## config.mk

```make
export PLATFORM = ihp-sg13g2
export DESIGN_NAME = data_mem_arbiter
export DESIGN_NICKNAME = d
export VERILOG_FILES = /design/src/rtl/data_mem_arbiter_pkg.sv /design/src/rtl/rr_pick_2.sv /design/src/rtl/data_mem_arbiter.sv
export SDC_FILE = /design/constraint.sdc
export NUM_CORES = 1
export LEC_CHECK = 0
export BUFFER_PORTS_ARGS = -buffer_cell sg13g2_buf_4
export CELL_PAD_IN_SITES_DETAIL_PLACEMENT = 0
export CELL_PAD_IN_SITES_GLOBAL_PLACEMENT = 1
export CORE_MARGIN = 20
export CORE_UTILIZATION = 30
export CTS_BUF_LIST = sg13g2_buf_8
export DETAILED_ROUTE_END_ITERATION = 8
export PLACE_DENSITY = 0.7
export REMOVE_ABC_BUFFERS = 1
export SYNTH_ARGS = -nofsm -noshare
export SYNTH_HDL_FRONTEND = slang
export SYNTH_SLANG_ARGS = --single-unit
```

## constraint.sdc

```tcl
create_clock -name clk -period 1.85 [get_ports clk]
set_input_delay 0.0925 -clock clk [delete_from_list [all_inputs] [get_ports clk]]
set_output_delay 0.0925 -clock clk [all_outputs]
set_load 0.01 [all_outputs]
```

## src/rtl/data_mem_arbiter_pkg.sv

```systemverilog
`default_nettype none
// +--------------------------------------------------------------------+
// | data_mem_arbiter_pkg: shared types and ids for the data-memory      |
// | arbiter and its round-robin picker.            Revision: 1.0        |
// +--------------------------------------------------------------------+
package data_mem_arbiter_pkg;

    typedef enum logic [1:0] {
        ST_IDLE  = 2'd0,
        ST_ISSUE = 2'd1,
        ST_WAIT  = 2'd2,
        ST_RESP  = 2'd3
    } state_t;

    localparam logic PORT_CPU = 1'b0;
    localparam logic PORT_LDR = 1'b1;

    // Wide enough for the largest supported read latency (15).
    localparam int CNT_W = 4;

endpackage

`default_nettype wire

```

## src/rtl/rr_pick_2.sv

```systemverilog
`default_nettype none
// +--------------------------------------------------------------------+
// | rr_pick_2: two-way round-robin pick; a tie goes to the port that    |
// | did not win last time.                         Revision: 1.0        |
// +--------------------------------------------------------------------+
module rr_pick_2
    import data_mem_arbiter_pkg::*;
(
    input  logic req0,
    input  logic req1,
    input  logic last_owner,
    output logic valid,
    output logic winner
);

    always_comb begin
        valid = req0 | req1;
        if (req0 && req1) begin
            winner = ~last_owner;
        end else if (req1) begin
            winner = PORT_LDR;
        end else begin
            winner = PORT_CPU;
        end
    end

endmodule

`default_nettype wire

```

## src/rtl/data_mem_arbiter.sv

```systemverilog
`default_nettype none
// +--------------------------------------------------------------------+
// | data_mem_arbiter: shares one data memory between the CPU port and   |
// | the loader port, one transaction at a time.    Revision: 1.0        |
// +--------------------------------------------------------------------+
module data_mem_arbiter
    import data_mem_arbiter_pkg::*;
#(
    parameter int ADDR_W  = 32,
    parameter int DATA_W  = 32,
    parameter int MEM_LAT = 1
) (
    input  logic              clk,
    input  logic              reset,
    input  logic              req0,
    input  logic              req1,
    input  logic              we0,
    input  logic              we1,
    input  logic [ADDR_W-1:0] addr0,
    input  logic [ADDR_W-1:0] addr1,
    input  logic [DATA_W-1:0] wdata0,
    input  logic [DATA_W-1:0] wdata1,
    output logic              gnt0,
    output logic              gnt1,
    output logic              done0,
    output logic              done1,
    output logic [DATA_W-1:0] rdata,
    output logic              busy,
    output logic              mem_en,
    output logic              mem_we,
    output logic [ADDR_W-1:0] mem_addr,
    output logic [DATA_W-1:0] mem_wdata,
    input  logic [DATA_W-1:0] mem_rdata
);

    localparam logic [CNT_W-1:0] CNT_LOAD = (MEM_LAT > 0) ? CNT_W'(MEM_LAT - 1) : '0;

    state_t             r_state;
    state_t             w_next_state;
    logic               r_owner;
    logic               r_last_owner;
    logic [CNT_W-1:0]   r_cnt;
    logic               r_we;
    logic [ADDR_W-1:0]  r_addr;
    logic [DATA_W-1:0]  r_wdata;
    logic [DATA_W-1:0]  r_rdata;

    logic               w_pick_valid;
    logic               w_pick_winner;
    logic               w_accept;

    rr_pick_2 u_rr_pick (
        .req0       (req0),
        .req1       (req1),
        .last_owner (r_last_owner),
        .valid      (w_pick_valid),
        .winner     (w_pick_winner)
    );

    // Grant is the only output that looks at req; reset masks it so no
    // grant is ever shown for a request that will not be captured.
    assign w_accept = (r_state == ST_IDLE) && w_pick_valid && !reset;

    always_comb begin
        w_next_state = r_state;
        unique case (r_state)
            ST_IDLE:  if (w_pick_valid) w_next_state = ST_ISSUE;
            ST_ISSUE: begin
                if (r_we || (MEM_LAT == 0)) begin
                    w_next_state = ST_RESP;
                end else begin
                    w_next_state = ST_WAIT;
                end
            end
            ST_WAIT:  if (r_cnt == '0) w_next_state = ST_RESP;
            ST_RESP:  w_next_state = ST_IDLE;
            default:  w_next_state = ST_IDLE;
        endcase
    end

    always_ff @(posedge clk) begin
        if (reset) begin
            r_state      <= ST_IDLE;
            r_owner      <= PORT_CPU;
            r_last_owner <= PORT_LDR;
            r_cnt        <= '0;
            r_we         <= 1'b0;
            r_addr       <= '0;
            r_wdata      <= '0;
            r_rdata      <= '0;
        end else begin
            r_state <= w_next_state;
            unique case (r_state)
                ST_IDLE: begin
                    if (w_pick_valid) begin
                        r_owner      <= w_pick_winner;
                        r_last_owner <= w_pick_winner;
                        r_we         <= w_pick_winner ? we1    : we0;
                        r_addr       <= w_pick_winner ? addr1  : addr0;
                        r_wdata      <= w_pick_winner ? wdata1 : wdata0;
                    end
                end
                ST_ISSUE: begin
                    if (!r_we) begin
                        if (MEM_LAT == 0) begin
                            r_rdata <= mem_rdata;
                        end else begin
                            r_cnt <= CNT_LOAD;
                        end
                    end
                end
                ST_WAIT: begin
                    if (r_cnt != '0) begin
                        r_cnt <= r_cnt - 1'b1;
                    end else begin
                        r_rdata <= mem_rdata;
                    end
                end
                default: ;
            endcase
        end
    end

    assign gnt0      = w_accept && (w_pick_winner == PORT_CPU);
    assign gnt1      = w_accept && (w_pick_winner == PORT_LDR);
    assign done0     = (r_state == ST_RESP) && (r_owner == PORT_CPU);
    assign done1     = (r_state == ST_RESP) && (r_owner == PORT_LDR);
    assign busy      = (r_state != ST_IDLE);
    assign mem_en    = (r_state == ST_ISSUE);
    assign mem_we    = mem_en && r_we;
    assign mem_addr  = r_addr;
    assign mem_wdata = r_wdata;
    assign rdata     = r_rdata;

endmodule

`default_nettype wire

```

==> flow_summary.yaml <==
synth:
  synth_top_cell_area_share_pct: 46.9
  synth_cell_types: 30
  synth_warnings: 1
  seq_area_frac_synth_pct: 46.9
  ys.flop_type: "dfrbpq_1"
  netlist.top_cell.by_area: "dfrbpq_1"
  syn-instance-count: 659
  syn_area_sq_mm: 0.0110
  postSynthAreaPerCell_sq_um: 16.7
  synth_seq_cells: 105
  synth.top_cells.by_area: "dfrbpq_1, a221oi_1, nor2b_1"
global_routing:
  grt_pass1_wl_microns: 48600
  grt_usage_pct: 8.14
  grt_max_degree: 17
  grt_overflow_total: 0
  antenna_found_initial: 0
  grt_pass1_vias: 6580
timing:
  slew_headroom_pct: 87.4
  setup_tns_ns: 0
  skew_ns: 0.00444
  setup_ws_ns: 0.466
  slew_viol_final: 0
  clock.fmax_ghz: 0.723
  max_slew.worst_pin.slew_ns: 0.317
  final-setup-viol-count: 0
  rsz0062_at_grt: "no"
  drv_fanout: 1
  hold_viol_final: 0
  finalCritPeriodShare_pct: 74.8
  min_period_ns: 1.38
place:
  place.gp.congestion: 0.617
  dpl.hpwl_microns: 28300
  post-place-ws_ns: 0.457
  dp.cells: 1073
  numPortBuffers: 268
die:
  pin_count: 269
  dieWidth_microns: 231
  dieArea_sq_mm: 0.0535
  rows: 49
  die_y_microns: 231
  well_tap_count: 0
  initial_core_util_pct: 31.0
  fp.coreArea_sq_mm: 0.0354
critical_path:
  end_kind: "register"
  crit_arrival_ns: 1.50
  start_kind: "register"
  worst-path-max-fanout: 8
  worstPathRequired_ns: 1.97
  critPathKind: "register to register"
route:
  route.detailed.drc: 0
  initialDrtViolationCount: 303
  viasPerCell: 5.44
  vias: 5963
  routed_wl_microns: 33100
  wl_per_cell_microns: 30.2
  ant_nets: 0
  firstDrtPassIters: 4
layout:
  fin_nets: 1258
  mostFrequentLayoutCells: "buf_4, a221oi_1, buf_1, dfrbpq_1, tiehi"
  n_antenna_cell: 0
  fillers: 2191
  layout_commonest_cell: "buf_4"
  utilization_pct: 45.8
  finalNonFillerCells: 1097
  area_growth_pct: 47.7
  layout-drive-gt1-share_pct: 27.0
clock_tree:
  cts_tree: "built"
  clk_latency_ns: 0.24
  holdBufCountCts: 0
  post-cts-setup-buffers: 0
  clk_path_buf_depth: 2
  cts.sinks: 105
  clk_pin_slew_ns: 0.03
  root_buffer: "buf_8"
  htree_levels: 4
  cts_made_buffers: 17
  ctsResizeCount: 0
power_and_ir_drop:
  irDropWorstVdd_mv: 10.6
  power_density_mw_per_mm2: 404
  p_total_w: 0.00655
  leakage_nw: 1300
status:
  status: "finished with violations"
  violations: "max-fanout violations"
hold_path:
  hold_path.class: "input port to register"
flow_run:
  maxCapViolCount: 0
cell type report:
class                      instances  area [sq um]  area share [%]
clock inverter                     7          38.1           0.235
sequential                       105          5140            31.7
clock buffer                      17           401            2.47
multi-input combinational        404          4700            29.0
tie                              105           762            4.70
timing repair buffer             389          4790            29.5
inverter                          70           385            2.37
power by group:
group | total [W] | switching [W] | internal [W]
logic | 0.00166 | 0.000795 | 0.000866
registers | 0.00363 | 0.000120 | 0.00350
clock network | 0.00127 | 0.000584 | 0.000682
worst max-delay path, stage by stage (launching register included):
cell,delay [ns]
dfrbpq_1,0.19
buf_1,0.15
nand2b_2,0.14
nor3_2,0.31
buf_1,0.27
mux2_1,0.20
final timing paths:
kind,depth (start not counted),endpoint,from,slack [ns]
hold reg to reg,2,mem_addr[30],mem_addr[30],0.31
setup reg to reg,5,rdata[30],r_state[1],0.47
setup / recovery,5,rdata[30],r_state[1],0.47
hold / removal,3,mem_wdata[12],wdata0[12],0.04
layer usage:
layer	GRT usage, %	wire [microns]	vias up
Metal5	0	0	-
Metal4	0.0649	390	0
Metal3	14.6	16500	63
Metal1	-	-	3234
Metal2	18.3	16200	2666
sequential cells by signal, summed over array words and instances, names as in the netlist:
signal        count
r_cnt             4
r_owner           1
mem_wdata        32
r_we              1
rdata            32
mem_addr         32
r_state           2
r_last_owner      1
cell families (layout without fill, tap and decap cells):
| kind of cell | after synthesis | after routing | synth area share (%) |
|---|---|---|---|
| AND/OR/NAND/NOR | 164 | 164 | 13.7 |
| buffers and inverters | 149 | 483 | 10.3 |
| multiplexers | 32 | 32 | 5.30 |
| flip-flops | 105 | 105 | 46.9 |
| other | 1 | 105 | 0.0661 |
| AO/OA/AOI/OAI | 208 | 208 | 23.8 |
synthesized netlist by cell type (all sizes together), types with 4 or more instances:
library cell	count
a21oi	5
a221oi	132
and2	68
buf	79
dfrbpq	105
inv	70
mux2	32
nand2b	4
nor2	7
nor2b	69
nor3	4
o21ai	69
stage by stage:
stage | cell area [sq um] | hold WS [ns]
after detailed placement | 15800 | 0.282
after CTS | 16200 | 0.0165
after global routing | 16200 | 0.00922
after floorplan | 11000 | 0.145
after global placement | 15800 | 0.278
final | 16200 | 0.0402
No activity file was read; power rests on OpenSTA's default activity.
